## src/rtl/mem_pkg.sv

```systemverilog
// Shared encodings for the memory access stage: opcodes, access sizes, FSM states, fault causes.
// Latency: n/a (declarations only).
// Backpressure: n/a.
package mem_pkg;

    // Major opcodes that select a data-memory access
    localparam logic [6:0] OP_I_LOAD = 7'b0000011;
    localparam logic [6:0] OP_S      = 7'b0100011;

    // funct3 access size / sign encodings
    localparam logic [2:0] F3_B  = 3'b000;
    localparam logic [2:0] F3_H  = 3'b001;
    localparam logic [2:0] F3_W  = 3'b010;
    localparam logic [2:0] F3_D  = 3'b011;
    localparam logic [2:0] F3_BU = 3'b100;
    localparam logic [2:0] F3_HU = 3'b101;
    localparam logic [2:0] F3_WU = 3'b110;

    // Access state machine
    typedef enum logic [1:0] {
        ST_IDLE,
        ST_REQ,
        ST_WAIT,
        ST_RESP
    } state_t;

    // Fault cause codes reported to the trap logic
    localparam logic [1:0] CAUSE_NONE        = 2'b00;
    localparam logic [1:0] CAUSE_MISALIGN    = 2'b01;
    localparam logic [1:0] CAUSE_BUS_TIMEOUT = 2'b10;
    localparam logic [1:0] CAUSE_ILLEGAL     = 2'b11;

    function automatic logic is_mem_op(input logic [6:0] op);
        return (op == OP_I_LOAD) || (op == OP_S);
    endfunction

endpackage

```

## src/rtl/mem_lane_align.sv

```systemverilog
// Byte-lane steering: enables and store replication from size/offset, load extract/extend, fault flags.
// Latency: purely combinational.
// Backpressure: none; follows its inputs.
module mem_lane_align
    import mem_pkg::*;
#(
    parameter  int XLEN   = 32,
    localparam int NBYTES = XLEN / 8,
    localparam int OFFW   = $clog2(NBYTES)
) (
    input  logic [2:0]        funct3,
    input  logic              is_store,
    input  logic [OFFW-1:0]   offset,
    input  logic [XLEN-1:0]   store_data,
    input  logic [XLEN-1:0]   load_data,
    output logic [NBYTES-1:0] byte_sel,
    output logic [XLEN-1:0]   store_lanes,
    output logic [XLEN-1:0]   load_value,
    output logic              misaligned,
    output logic              illegal
);

    logic [1:0]      size_log;
    logic            sx;
    int              nb;
    int              off;
    logic [XLEN-1:0] shifted;

    // Decode access size; unsigned variants only exist for loads, 64-bit sizes only on RV64
    always_comb begin
        illegal  = 1'b1;
        size_log = 2'd0;
        case (funct3)
            F3_B:  begin illegal = 1'b0;     size_log = 2'd0; end
            F3_H:  begin illegal = 1'b0;     size_log = 2'd1; end
            F3_W:  begin illegal = 1'b0;     size_log = 2'd2; end
            F3_D:  begin illegal = (XLEN != 64); size_log = 2'd3; end
            F3_BU: begin illegal = is_store; size_log = 2'd0; end
            F3_HU: begin illegal = is_store; size_log = 2'd1; end
            F3_WU: begin illegal = is_store || (XLEN != 64); size_log = 2'd2; end
            default: begin illegal = 1'b1;   size_log = 2'd0; end
        endcase
    end

    // Lane enables, store replication and alignment check
    always_comb begin
        nb         = 1 << size_log;
        off        = int'(offset);
        misaligned = !illegal && ((off & (nb - 1)) != 0);
        byte_sel   = '0;
        store_lanes = '0;
        for (int i = 0; i < NBYTES; i++) begin
            byte_sel[i]          = (i >= off) && (i < off + nb);
            store_lanes[8*i +: 8] = store_data[8*(i & (nb - 1)) +: 8];
        end
    end

    // Load lane extract, then sign or zero extension (funct3[2] marks unsigned)
    always_comb begin
        shifted    = load_data >> {offset, 3'b000};
        sx         = !funct3[2];
        load_value = shifted;
        case (size_log)
            2'd0: begin
                load_value       = {XLEN{sx & shifted[7]}};
                load_value[7:0]  = shifted[7:0];
            end
            2'd1: begin
                load_value       = {XLEN{sx & shifted[15]}};
                load_value[15:0] = shifted[15:0];
            end
            2'd2: begin
                load_value       = {XLEN{sx & shifted[31]}};
                load_value[31:0] = shifted[31:0];
            end
            default: load_value = shifted;
        endcase
    end

endmodule

```

## src/rtl/mem_access_unit.sv

```systemverilog
// Pipeline memory stage: loads/stores over a busy/done RAM handshake with fault detection and watchdog.
// Latency: non-memory ops 0 cycles; accesses answer in RESP after IDLE+REQ (+1 per busy/wait cycle).
// Backpressure: stall_req_o holds upstream in IDLE (mem op), REQ and WAIT; ram_busy holds the request.
module mem_access_unit
    import mem_pkg::*;
#(
    parameter  int XLEN    = 32,
    parameter  int TIMEOUT = 255,
    localparam int NBYTES  = XLEN / 8
) (
    input  logic              clk,
    input  logic              rst,
    input  logic [6:0]        aluop_i,
    input  logic [2:0]        funct3,
    input  logic              rd_we_i,
    input  logic [4:0]        rd_addr_i,
    input  logic [XLEN-1:0]   rd_data_i,
    input  logic [XLEN-1:0]   s_data_i,
    input  logic [XLEN-1:0]   ram_addr_i,
    output logic              rd_we,
    output logic [4:0]        rd_addr,
    output logic [XLEN-1:0]   rd_data,
    output logic              ram_ce,
    output logic              ram_we_o,
    output logic [XLEN-1:0]   ram_addr_o,
    output logic [XLEN-1:0]   ram_data_o,
    output logic [NBYTES-1:0] ram_byte_sel_o,
    input  logic              ram_busy,
    input  logic              ram_done,
    input  logic [XLEN-1:0]   ram_data_i,
    output logic              stall_req_o,
    output logic              fault_o,
    output logic [1:0]        fault_cause_o,
    output logic              fault_is_store_o,
    output logic [XLEN-1:0]   fault_addr_o
);

    localparam int OFFW = $clog2(NBYTES);
    localparam int CW   = (TIMEOUT < 2) ? 1 : $clog2(TIMEOUT);
    localparam logic [CW-1:0] CNT_LAST = CW'((TIMEOUT > 0) ? TIMEOUT - 1 : 0);

    state_t            state, state_nxt;
    logic              is_store_q;
    logic [2:0]        f3_q;
    logic [XLEN-1:0]   addr_q;
    logic [XLEN-1:0]   sdata_q;
    logic [XLEN-1:0]   rdata_q;
    logic              rd_we_q;
    logic [4:0]        rd_addr_q;
    logic [XLEN-1:0]   rd_data_q;
    logic [1:0]        cause_q;
    logic [CW-1:0]     cnt;

    logic              mem_op;
    logic              in_idle;
    logic              bus_state;
    logic              accept_done;
    logic              timeout;
    logic [2:0]        la_f3;
    logic              la_store;
    logic [OFFW-1:0]   la_off;
    logic [NBYTES-1:0] la_bsel;
    logic [XLEN-1:0]   la_lanes;
    logic [XLEN-1:0]   la_load;
    logic              la_misaligned;
    logic              la_illegal;

    assign mem_op    = is_mem_op(aluop_i);
    assign in_idle   = (state == ST_IDLE);
    assign bus_state = (state == ST_REQ) || (state == ST_WAIT);

    // In IDLE the aligner checks the live instruction; afterwards it works from the latched access
    assign la_f3    = in_idle ? funct3 : f3_q;
    assign la_store = in_idle ? (aluop_i == OP_S) : is_store_q;
    assign la_off   = in_idle ? ram_addr_i[OFFW-1:0] : addr_q[OFFW-1:0];

    mem_lane_align #(.XLEN(XLEN)) u_align (
        .funct3      (la_f3),
        .is_store    (la_store),
        .offset      (la_off),
        .store_data  (sdata_q),
        .load_data   (rdata_q),
        .byte_sel    (la_bsel),
        .store_lanes (la_lanes),
        .load_value  (la_load),
        .misaligned  (la_misaligned),
        .illegal     (la_illegal)
    );

    assign accept_done = ((state == ST_REQ) && !ram_busy && ram_done) ||
                         ((state == ST_WAIT) && ram_done);
    assign timeout     = (TIMEOUT != 0) && bus_state && (cnt == CNT_LAST);

    // State register
    always_ff @(posedge clk or posedge rst) begin
        if (rst) state <= ST_IDLE;
        else     state <= state_nxt;
    end

    // Next-state logic; a completing transfer wins over a simultaneous watchdog expiry
    always_comb begin
        state_nxt = state;
        case (state)
            ST_IDLE: begin
                if (mem_op) state_nxt = (la_illegal || la_misaligned) ? ST_RESP : ST_REQ;
            end
            ST_REQ: begin
                if (!ram_busy && ram_done) state_nxt = ST_RESP;
                else if (timeout)          state_nxt = ST_RESP;
                else if (!ram_busy)        state_nxt = ST_WAIT;
            end
            ST_WAIT: begin
                if (ram_done || timeout) state_nxt = ST_RESP;
            end
            default: state_nxt = ST_IDLE;
        endcase
    end

    // Capture registers: access fields in IDLE, read data or timeout cause during the bus phase
    always_ff @(posedge clk or posedge rst) begin
        if (rst) begin
            is_store_q <= 1'b0;
            f3_q       <= '0;
            addr_q     <= '0;
            sdata_q    <= '0;
            rdata_q    <= '0;
            rd_we_q    <= 1'b0;
            rd_addr_q  <= '0;
            rd_data_q  <= '0;
            cause_q    <= CAUSE_NONE;
        end else if (in_idle && mem_op) begin
            is_store_q <= (aluop_i == OP_S);
            f3_q       <= funct3;
            addr_q     <= ram_addr_i;
            sdata_q    <= s_data_i;
            rd_we_q    <= rd_we_i;
            rd_addr_q  <= rd_addr_i;
            rd_data_q  <= rd_data_i;
            cause_q    <= la_illegal    ? CAUSE_ILLEGAL  :
                          la_misaligned ? CAUSE_MISALIGN : CAUSE_NONE;
        end else if (accept_done) begin
            rdata_q    <= ram_data_i;
        end else if (timeout) begin
            cause_q    <= CAUSE_BUS_TIMEOUT;
        end
    end

    // Watchdog: zero in IDLE so the first REQ cycle counts as 0, then counts through REQ/WAIT
    always_ff @(posedge clk or posedge rst) begin
        if (rst)            cnt <= '0;
        else if (in_idle)   cnt <= '0;
        else if (bus_state) cnt <= cnt + 1'b1;
    end

    // Outputs; everything is forced low while reset is held, including the passthrough path
    always_comb begin
        rd_we            = 1'b0;
        rd_addr          = '0;
        rd_data          = '0;
        ram_ce           = 1'b0;
        ram_we_o         = 1'b0;
        ram_addr_o       = '0;
        ram_data_o       = '0;
        ram_byte_sel_o   = '0;
        stall_req_o      = 1'b0;
        fault_o          = 1'b0;
        fault_cause_o    = CAUSE_NONE;
        fault_is_store_o = 1'b0;
        fault_addr_o     = '0;
        if (!rst) begin
            case (state)
                ST_IDLE: begin
                    if (mem_op) begin
                        stall_req_o = 1'b1;
                    end else begin
                        rd_we   = rd_we_i;
                        rd_addr = rd_addr_i;
                        rd_data = rd_data_i;
                    end
                end
                ST_REQ, ST_WAIT: begin
                    stall_req_o    = 1'b1;
                    ram_ce         = 1'b1;
                    ram_we_o       = is_store_q;
                    ram_addr_o     = {addr_q[XLEN-1:OFFW], {OFFW{1'b0}}};
                    ram_byte_sel_o = la_bsel;
                    ram_data_o     = is_store_q ? la_lanes : '0;
                end
                default: begin
                    if (cause_q != CAUSE_NONE) begin
                        fault_o          = 1'b1;
                        fault_cause_o    = cause_q;
                        fault_is_store_o = is_store_q;
                        fault_addr_o     = addr_q;
                    end else if (is_store_q) begin
                        rd_we   = rd_we_q;
                        rd_addr = rd_addr_q;
                        rd_data = rd_data_q;
                    end else begin
                        rd_we   = rd_we_q;
                        rd_addr = rd_addr_q;
                        rd_data = la_load;
                    end
                end
            endcase
        end
    end

endmodule

```

## config.mk

```make
export PLATFORM = asap7
export DESIGN_NAME = mem_access_unit
export DESIGN_NICKNAME = d
export VERILOG_FILES = /design/src/rtl/mem_pkg.sv /design/src/rtl/mem_lane_align.sv /design/src/rtl/mem_access_unit.sv
export SDC_FILE = /design/constraint.sdc
export NUM_CORES = 1
export LEC_CHECK = 0
export BUFFER_PORTS_ARGS = -buffer_cell BUFx2_ASAP7_75t_R
export CORE_ASPECT_RATIO = 1.1
export CORE_UTILIZATION = 60
export CORNER = TC
export CTS_BUF_LIST = BUFx4_ASAP7_75t_R BUFx8_ASAP7_75t_R
export DETAILED_ROUTE_END_ITERATION = 8
export PLACE_DENSITY = 0.89
export SKIP_LAST_GASP = 1
export SYNTH_ARGS = -nofsm -noshare
export SYNTH_HDL_FRONTEND = slang
export SYNTH_HIERARCHICAL = 1
export SYNTH_MINIMUM_KEEP_SIZE = 0
export SYNTH_SLANG_ARGS = --single-unit
export TNS_END_PERCENT = 10
```

## constraint.sdc

```tcl
# times in ps, capacitances in fF
create_clock -name clk -period 1225 [get_ports clk]
set_input_delay 367.5 -clock clk [delete_from_list [all_inputs] [get_ports clk]]
set_output_delay 367.5 -clock clk [all_outputs]
set_load 1 [all_outputs]
```

==> results.ini, run 1 <==
[detailed_routing]
ant_nets=0
wl_m4_um=554
drtIter0Drc=345
wl_per_cell_um=2.16
dr_total_vias=11482
firstDrtPassIters=4
wl_m3_um=1580
finalWirelength_um=3440
drc=0
wl_m2_um=1140
viasPerCell=7.23

[clock_tree]
path_clk_slew_ps=17
clock_latency_ps=80
cts_made_buffers=17
post-cts-setup-buffer-count=0
cts_tree=done
htreeDepth=4
cts_root_buffer=BUFx4
cts.sinks=150
postCtsHoldBufs=0
cts_buffer_depth=2
cts_resized=0

[worst_setup_path]
critical_path.startpoint=ram_addr_i[1]
crit_fanout=24
slowest_delay_ps=54
crit_family=compound AO/OA/AOI/OAI gates
worst-path-buf-inv=5
endpoint=rd_data[26]
cp.arrival_ps=735
r2r-start=is_store_q
r2r_end=state[1]
crit_chain=BUFx2 -> OA21x2 -> INVx1 -> BUFx3 -> AOI21x1 -> AOI211x1 -> BUFx3 -> AO221x2 -> AO21x1 -> AO22x1 -> AND2x2 -> BUFx2
r2r_setup_slack_ps=712
critPathKind=input port to output pin
reg2regPathDepth=9
cp.required_ps=858
start_kind=input port
end_kind=output pin
crit_slowest_cell=OA21x2
crit_cells=12

[synth]
yosys-top-cells-area=DFFASRHQNx1, OA21x2, NAND2x1
avgSynthCellArea_um2=0.131
syn_area_um2=143
syn_inst=1089
ys_top_cells_by_count=DFFASRHQNx1, OA21x2, NAND2x1
synth_top_cell_by_area=DFFASRHQNx1
ys_async_sr_fraction=1.00
ys_types=40
ys_warn_count=33
ys_seq_elements=150
ys.flop_type=DFFASRHQNx1
seq_area_frac_synth=0.398
synth_most_common_cell=DFFASRHQNx1
synth_top_area_frac=0.398

[finish]
instances_no_fill=1588
regArea_um2=56.9
areaGrowthSynthToFinish_pct=19.3
nets=1605
diodes=0
nFillCells=1281
multi_input_area_um2=72.7
design_area_um2=170
layout-drive-gt1-share=0.412

[timing]
rsz0062_at_grt=no
clock.fmax_ghz=0.907
tns_ps=0
slew_violations=114
hold_violations=0
slew_headroom=-0.132
worst_pin_slew_ps=362
period_share=0.900
setup_violations=0
period_minus_slack_ps=1103
whs_ps=70.9
fin_worst_skew_ps=4.98

[pwr]
power_density_mw_per_mm2=4660
leakage_nw=135
peakVddDrop_uv=1980

[floorplan]
fp.coreArea_um2=234
die-area_um2=304
io_pins=293
rows=59
die_w_um=16.7
fp.dieH_um=18.2
initial_utilization=0.611

[job]
maxCapViolCount=0

[global_routing]
grt_max_degree=139
grt_overflow_total=0
grt_pass1_vias=10140
grt_first_pass_wirelength_um=5280
grtUsageTotal=0.135

[hold_path]
min_path_cells=2
hold_path_class=register to register

[status]
violations=slew limit
status=finished, violations left

[placement]
port_buffers=290
place_congestion=0.591
place_hpwl_um=2570
place_inst=1556
place_area_um2=166

[metrics by stage]
| stage | power (mW) | utilization | setup WS, ps |
|---|---|---|---|
| floorplan | 0.609 | - | 146 |
| global placement | 0.672 | 0.708 | 136 |
| detailed placement | 0.677 | 0.708 | 129 |
| CTS | 0.793 | 0.729 | 129 |
| global route | 0.822 | 0.729 | 111 |
| finish | 0.795 | 0.729 | 122 |
[flip-flops by register name, indices dropped and copies added, names as in the netlist]
register,count
f3_q,3
rdata_q,32
cnt,8
rd_we_q,1
rd_addr_q,5
is_store_q,1
rd_data_q,32
sdata_q,32
state,2
addr_q,32
cause_q,2
[power breakdown]
part / total [mW] / switching, mW / internal, mW
Clock: 0.118 / 0.0599 / 0.0576
Sequential: 0.255 / 0.0418 / 0.213
Combinational: 0.423 / 0.214 / 0.209
[worst reg2reg max path, delay by kind of cell (launching register included)]
family / cells / stage delay (ps)
AND/OR/NAND/NOR: 2 / 34
flip-flops: 1 / 55
AO/OA/AOI/OAI: 5 / 162
buffers and inverters: 2 / 243
[per-layer routing]
layer	up-vias	part of all wire	global-route usage
M4	172	0.16	0.0463
M7	-	0	0
M6	0	0	0
M1	4216	-	-
M2	6040	0.33	0.321
M3	1054	0.46	0.257
M5	0	0.046	0.0426
[cells in the final DEF (no fill, tap or decap), types with 2 or more instances in the layout]
cell,n
BUFx2,290
DFFASRHQNx1,150
TIEHIx1,150
OA21x2,149
NAND2x1,116
NOR2x1,102
AO21x1,90
AND2x2,86
INVx1,84
AND3x1,52
AO22x1,46
OR3x1,44
BUFx8,18
AO221x2,12
BUFx3,11
AO21x2,10
AO32x1,8
INVx4,5
OR2x2,4
INVx5,4
AO221x1,4
OR5x1,3
AOI211x1,3
XOR2x2,2
OAI21x1,2
OAI22x1,2
TIELOx1,2
BUFx4,2
CKINVDCx5p33,2
AOI21x1,2
OA211x2,2
[how the worst min path moves through the flow]
stage / startpoint / endpoint / slack (ps)
final: rdata_q[15] / rdata_q[15] / 71
after global routing: rdata_q[30] / rdata_q[30] / 72
after CTS: rdata_q[30] / rdata_q[30] / 71
after detailed placement: rdata_q[30] / rdata_q[30] / 71
after global placement: rdata_q[11] / rdata_q[11] / 71
after floorplan: rdata_q[10] / rdata_q[10] / 69
[layout make-up]
| class | instances | share of cell area |
|---|---|---|
| Sequential cell | 150 | 0.334 |
| Tie cell | 152 | 0.0390 |
| Inverter | 86 | 0.0226 |
| Multi-Input combinational cell | 749 | 0.426 |
| Timing Repair Buffer | 301 | 0.130 |
| Tap cell | 118 | 0.0202 |
| Clock inverter | 12 | 0.00915 |
| Clock buffer | 20 | 0.0197 |
[cells by family after synthesis]
| kind of cell | after synthesis | synth area share |
|---|---|---|
| compound gates | 333 | 0.249 |
| xor+xnor | 4 | 0.00459 |
| buf+inv | 188 | 0.0932 |
| flops | 150 | 0.398 |
| other cells | 2 | 0.000612 |
| simple gates | 412 | 0.255 |
No activity file was read; power rests on OpenSTA's default activity.
==> run 2: changes to the inputs <==
--- a/config.mk
+++ b/config.mk
@@ -5,7 +5,8 @@
 export SDC_FILE = /design/constraint.sdc
 export NUM_CORES = 1
 export LEC_CHECK = 0
-export BUFFER_PORTS_ARGS = -buffer_cell BUFx2_ASAP7_75t_R
+export ABC_AREA = 1
+export BUFFER_PORTS_ARGS = -buffer_cell BUFx4_ASAP7_75t_R
 export CORE_ASPECT_RATIO = 1.1
 export CORE_UTILIZATION = 60
 export CORNER = TC
==> run 2 against run 1 <==
The run now ends clean. Critical path depth stayed put. Combinational power up 57%. Clock-buffer cell count shrank 1. Wire length rose by 1.7%. Sequential share of layout area is 3.4 points lower. Design area rose by 11%. Total power rose by 36%. Register-to-register slack gained 32 ps. Critical endpoint is now rd_data[11]. Largest cell class unchanged. Largest power group unchanged.
==> results.ini, run 2 <==
[detailed_routing]
firstDrtPassIters=4
drc=0
dr_total_vias=11620
finalWirelength_um=3490
wl_per_cell_um=2.02
drtIter0Drc=289
viasPerCell=6.71
ant_nets=0

[clock_tree]
post-cts-setup-buffer-count=0
cts_tree=done
cts_root_buffer=BUFx4
cts_buffer_depth=2
clock_latency_ps=80
postCtsHoldBufs=0
cts_made_buffers=17
path_clk_slew_ps=18
cts_resized=0
htreeDepth=4
cts.sinks=150

[synth]
ys_top_cells_by_count=NOR2x1, AO21x1, DFFASRHQNx1
ys.flop_type=DFFASRHQNx1
synth_top_cell_by_area=DFFASRHQNx1
avgSynthCellArea_um2=0.126
syn_area_um2=153
synth_most_common_cell=NOR2x1
synth_top_area_frac=0.372
ys_seq_elements=150
ys_warn_count=33
ys_async_sr_fraction=1.00
seq_area_frac_synth=0.372
yosys-top-cells-area=DFFASRHQNx1, NOR2x1, AO21x1
syn_inst=1216
ys_types=34

[placement]
place_area_um2=185
place_hpwl_um=2640
place_congestion=0.581
port_buffers=290

[timing]
fin_worst_skew_ps=5.12
period_share=0.912
slew_violations=0
whs_ps=59.8
tns_ps=0
worst_pin_slew_ps=299
setup_violations=0
period_minus_slack_ps=1117
hold_violations=0
rsz0062_at_grt=no
clock.fmax_ghz=0.895
slew_headroom=0.0664

[hold_path]
hold_path_class=register to register

[finish]
nets=1745
final_common_cell=BUFx4
diodes=0
design_area_um2=190
nFillCells=1250
final_core_util=0.760
layout-drive-gt1-share=0.340
layout_common_cells=BUFx4, NOR2x1, AO21x1, DFFASRHQNx1, TIEHIx1
areaGrowthSynthToFinish_pct=24.2

[worst_setup_path]
critPathKind=input port to output pin
cp.arrival_ps=749
cp.required_ps=858
crit_fanout=36
end_kind=output pin
r2r_setup_slack_ps=744
start_kind=input port

[pwr]
leakage_nw=154
peakVddDrop_uv=2730
power_density_mw_per_mm2=5710
power_mw=1.08

[floorplan]
io_pins=293
die-area_um2=323
die_w_um=17.2
rows=61
fp.dieH_um=18.7
fp.coreArea_um2=250
initial_utilization=0.612

[status]
status=completed

[global_routing]
grt_pass1_vias=10592
grt_overflow_total=0
grt_max_degree=105
grtUsageTotal=0.131
grt_first_pass_wirelength_um=5460

[job]
maxCapViolCount=0

-- run 2: changes by cell type in the layout (fill, tap and decap cells not counted), moves of 17 or more --
cell,delta
OAI21x1,+36
AND2x2,+20
AOI21x1,+18
NAND3x1,+17
NAND2x1,-46
NOR2x1,+127
OR3x1,-43
AO22x1,-44
OA21x2,-104
INVx1,+32
BUFx4,+290
NOR2x2,+33
BUFx2,-290
AO21x1,+117
-- run 2: metrics by stage --
stage | std cells | worst slack (ps)
after global routing | 1732 | 91.7
after CTS | 1732 | 109
after floorplan | 1366 | 124
after detailed placement | 1700 | 111
final | 1732 | 108
after global placement | 1700 | 114
-- run 2: layout make-up --
type                       count  area, um^2  area share
tap                          122        3.56      0.0187
clock inverter                13        1.62     0.00852
tie                          152        6.65      0.0350
clock buffer                  19        3.18      0.0167
inverter                     124        5.64      0.0297
timing repair buffer         307        31.3       0.165
multi-input combinational    845        81.2       0.427
sequential                   150        56.9       0.299
-- run 2: cell families (layout without fill, tap and decap cells) --
| logic type | Yosys count | after routing | share of synthesized area |
|---|---|---|---|
| AOI/OAI and AO/OA | 328 | 328 | 0.210 |
| xor gates and xnor gates | 1 | 1 | 0.00105 |
| buffers and inverters | 219 | 463 | 0.0969 |
| DFF | 150 | 150 | 0.372 |
| other | 2 | 152 | 0.000572 |
| and+or+nand+nor | 516 | 516 | 0.320 |
-- run 2: worst paths after layout --
| kind | start | endpoint | cells past startpoint |
|---|---|---|---|
| max | ram_addr_i[0] | rd_data[11] | 12 |
| min | cause_q[0] | cause_q[0] | 1 |
| max reg2reg | is_store_q | state[1] | 9 |
| min reg2reg | cause_q[0] | cause_q[0] | 1 |
| max in group asynchronous | rst | rdata_q[17] | 4 |
| min in group asynchronous | rst | rd_data_q[31] | 2 |
-- run 2: power breakdown --
part / total, mW / internal (mW) / switching (mW)
Clock: 0.115 / 0.0551 / 0.0600
Combinational: 0.662 / 0.326 / 0.336
Sequential: 0.307 / 0.242 / 0.0653
-- run 2: worst max-delay path, cell delays in order --
cell and delay [ps]:
BUFx4 22, AO21x2 37, BUFx3 57, NAND2x1 34, AOI21x1 19, OAI21x1 14, BUFx3 60, OAI21x1 24
AO21x1 26, AND2x2 22, OA21x2 25, BUFx4 27
-- run 2: routing by layer --
metal | track usage | wire length, um | up-vias
M5 | 0.0379 | 158 | 0
M4 | 0.0549 | 556 | 163
M1 | - | - | 4466
M6 | 0 | 0 | 0
M3 | 0.248 | 1610 | 952
M7 | 0 | 0 | -
M2 | 0.306 | 1170 | 6039
==> run 3: changes to the inputs <==
--- a/config.mk
+++ b/config.mk
@@ -8,11 +8,12 @@
 export ABC_AREA = 1
 export BUFFER_PORTS_ARGS = -buffer_cell BUFx4_ASAP7_75t_R
 export CORE_ASPECT_RATIO = 1.1
-export CORE_UTILIZATION = 60
+export CORE_UTILIZATION = 45
 export CORNER = TC
 export CTS_BUF_LIST = BUFx4_ASAP7_75t_R BUFx8_ASAP7_75t_R
 export DETAILED_ROUTE_END_ITERATION = 8
-export PLACE_DENSITY = 0.89
+export PLACE_DENSITY = 0.7
+export RECOVER_POWER = 25
 export SKIP_LAST_GASP = 1
 export SYNTH_ARGS = -nofsm -noshare
 export SYNTH_HDL_FRONTEND = slang
==> run 3 against run 2 <==
The flow now finishes with violations (slew limit). Sequential power is essentially flat. Sequential share of layout area shrank 0.10 points. Design area up 0.35%. Highest routed layer unchanged. First-iteration DRC count rose by 2.1%. Final cell count grew 1.2%. Maximum frequency shrank 1.3%. Utilization decreased by 19 points.
==> results.ini, run 3 (synthesized netlist as in run 2, its figures left out) <==
[worst_setup_path]
r2r_setup_slack_ps=721
cp.arrival_ps=764
r2r-start=is_store_q
slowest_delay_ps=60
worst-path-buf-inv=4
crit_slowest_cell=NAND2x2
start_kind=input port
cp.required_ps=858
crit_family=simple AND/OR/NAND/NOR gates
critPathKind=input port to output pin
crit_fanout=28
end_kind=output pin
crit_chain=BUFx4 -> AO21x1 -> NAND2x2 -> NAND2x1 -> BUFx3 -> NAND2x2 -> INVx4 -> OAI21x1 -> AO21x1 -> AND2x2 -> OA21x2 -> BUFx4
critical_path.startpoint=funct3[2]

[detailed_routing]
ant_nets=0
wl_m4_um=442
viasPerCell=6.59
wl_per_cell_um=2.10
finalWirelength_um=3670
drtIter0Drc=295
dr_total_vias=11550
firstDrtPassIters=3
wl_m3_um=1630
drc=0
wl_m2_um=1420

[finish]
nets=1745
final_core_util=0.567
nFillCells=1943
layout-drive-gt1-share=0.338
diodes=0
layout_common_cells=BUFx4, NOR2x1, AO21x1, DFFASRHQNx1, TIEHIx1
final_common_cell=BUFx4
areaGrowthSynthToFinish_pct=24.6

[timing]
slew_headroom=-0.0437
clock.fmax_ghz=0.884
rsz0062_at_grt=no
period_minus_slack_ps=1132
period_share=0.924
worst_pin_slew_ps=334
tns_ps=0
slew_violations=35
hold_violations=0
fin_worst_skew_ps=4.63
setup_violations=0

[global_routing]
grt-busiest-layer=M2
grtUsagem3=0.196
grt_first_pass_wirelength_um=5710
m4_usage=0.0481
grt_max_degree=132
use_m2=0.248
grt_pass1_vias=10713
grt_overflow_total=0
grtUsageTotal=0.107

[hold_path]
min_from=cause_q[1]
hold_path_class=register to register

[clock_tree]
clock_latency_ps=80
htreeDepth=4
cts.sinks=150
path_clk_slew_ps=18
post-cts-setup-buffer-count=0
postCtsHoldBufs=0
cts_resized=0
cts_buffer_depth=2
cts_tree=done
cts_root_buffer=BUFx4
cts_made_buffers=17

[status]
violations=slew limit
status=finished, violations left

[floorplan]
initial_utilization=0.455
fp.coreArea_um2=336
fp.dieH_um=21.3
rows=71
io_pins=293
die_w_um=19.6
die-area_um2=418

[pwr]
switchingPower_uw=460
p_sw_frac=0.424
p_int_uw=625
power_mw=1.09
pwr-share-clk=0.109
p_seq_frac=0.282
leakage_nw=154
p_comb_frac=0.609
peakVddDrop_uv=1830
power_density_mw_per_mm2=5700

[placement]
place_hpwl_um=2770
port_buffers=290
place_congestion=0.552

[job]
maxCapViolCount=0

## run 3: worst paths after layout
| path | endpoint | cells after the start |
|---|---|---|
| worst min register to register | cause_q[1] | 1 |
| worst max-delay path | rd_data[15] | 12 |
| max in group asynchronous | rdata_q[27] | 3 |
| min in group asynchronous | addr_q[3] | 2 |
| worst max register to register | state[1] | 9 |
| worst min-delay path | cause_q[1] | 1 |
## run 3: final cells by class
type / instances / area, um^2 / area share
Sequential cell: 150 / 56.9 / 0.298
Multi-Input combinational cell: 845 / 81.0 / 0.425
Inverter: 124 / 5.64 / 0.0296
Tie cell: 152 / 6.65 / 0.0349
Timing Repair Buffer: 307 / 31.2 / 0.164
Tap cell: 142 / 4.14 / 0.0217
Clock buffer: 21 / 3.38 / 0.0177
Clock inverter: 11 / 1.75 / 0.00918
## run 3: per-stage QoR
stage                     instances  cell area [um^2]  hold slack (ps)  setup WS, ps
after detailed placement       1720               186             61.6          98.9
after CTS                      1752               191             61.0          98.7
after global placement         1720               186             60.8           105
final                          1752               191             61.0          93.2
after floorplan                1366               160             57.8           124
after global routing           1752               191             62.3          81.1
## run 3: worst reg2reg max path, stage delays in order, from the launching register on
cell,delay [ps]
DFFASRHQNx1,55
BUFx3,85
INVx1,146
AO22x1,69
AO22x1,42
NOR3x1,25
OR3x1,21
AND2x2,21
NAND2x1,10
NAND2x1,13
## run 3: power by group through the flow
stage                     logic (mW)  clock network (mW)  registers [mW]
after floorplan                0.526                   0           0.305
after global placement         0.657                   0           0.310
after detailed placement       0.662                   0           0.311
after CTS                      0.664               0.120           0.307
after global routing           0.695               0.125           0.311
final                          0.661               0.118           0.306
## run 3: per-layer routing
layer	vias to the layer above	share of wire
M1	4466	-
M2	6185	0.39
M3	718	0.44
M4	181	0.12
M5	0	0.050
M6	0	0
M7	-	0
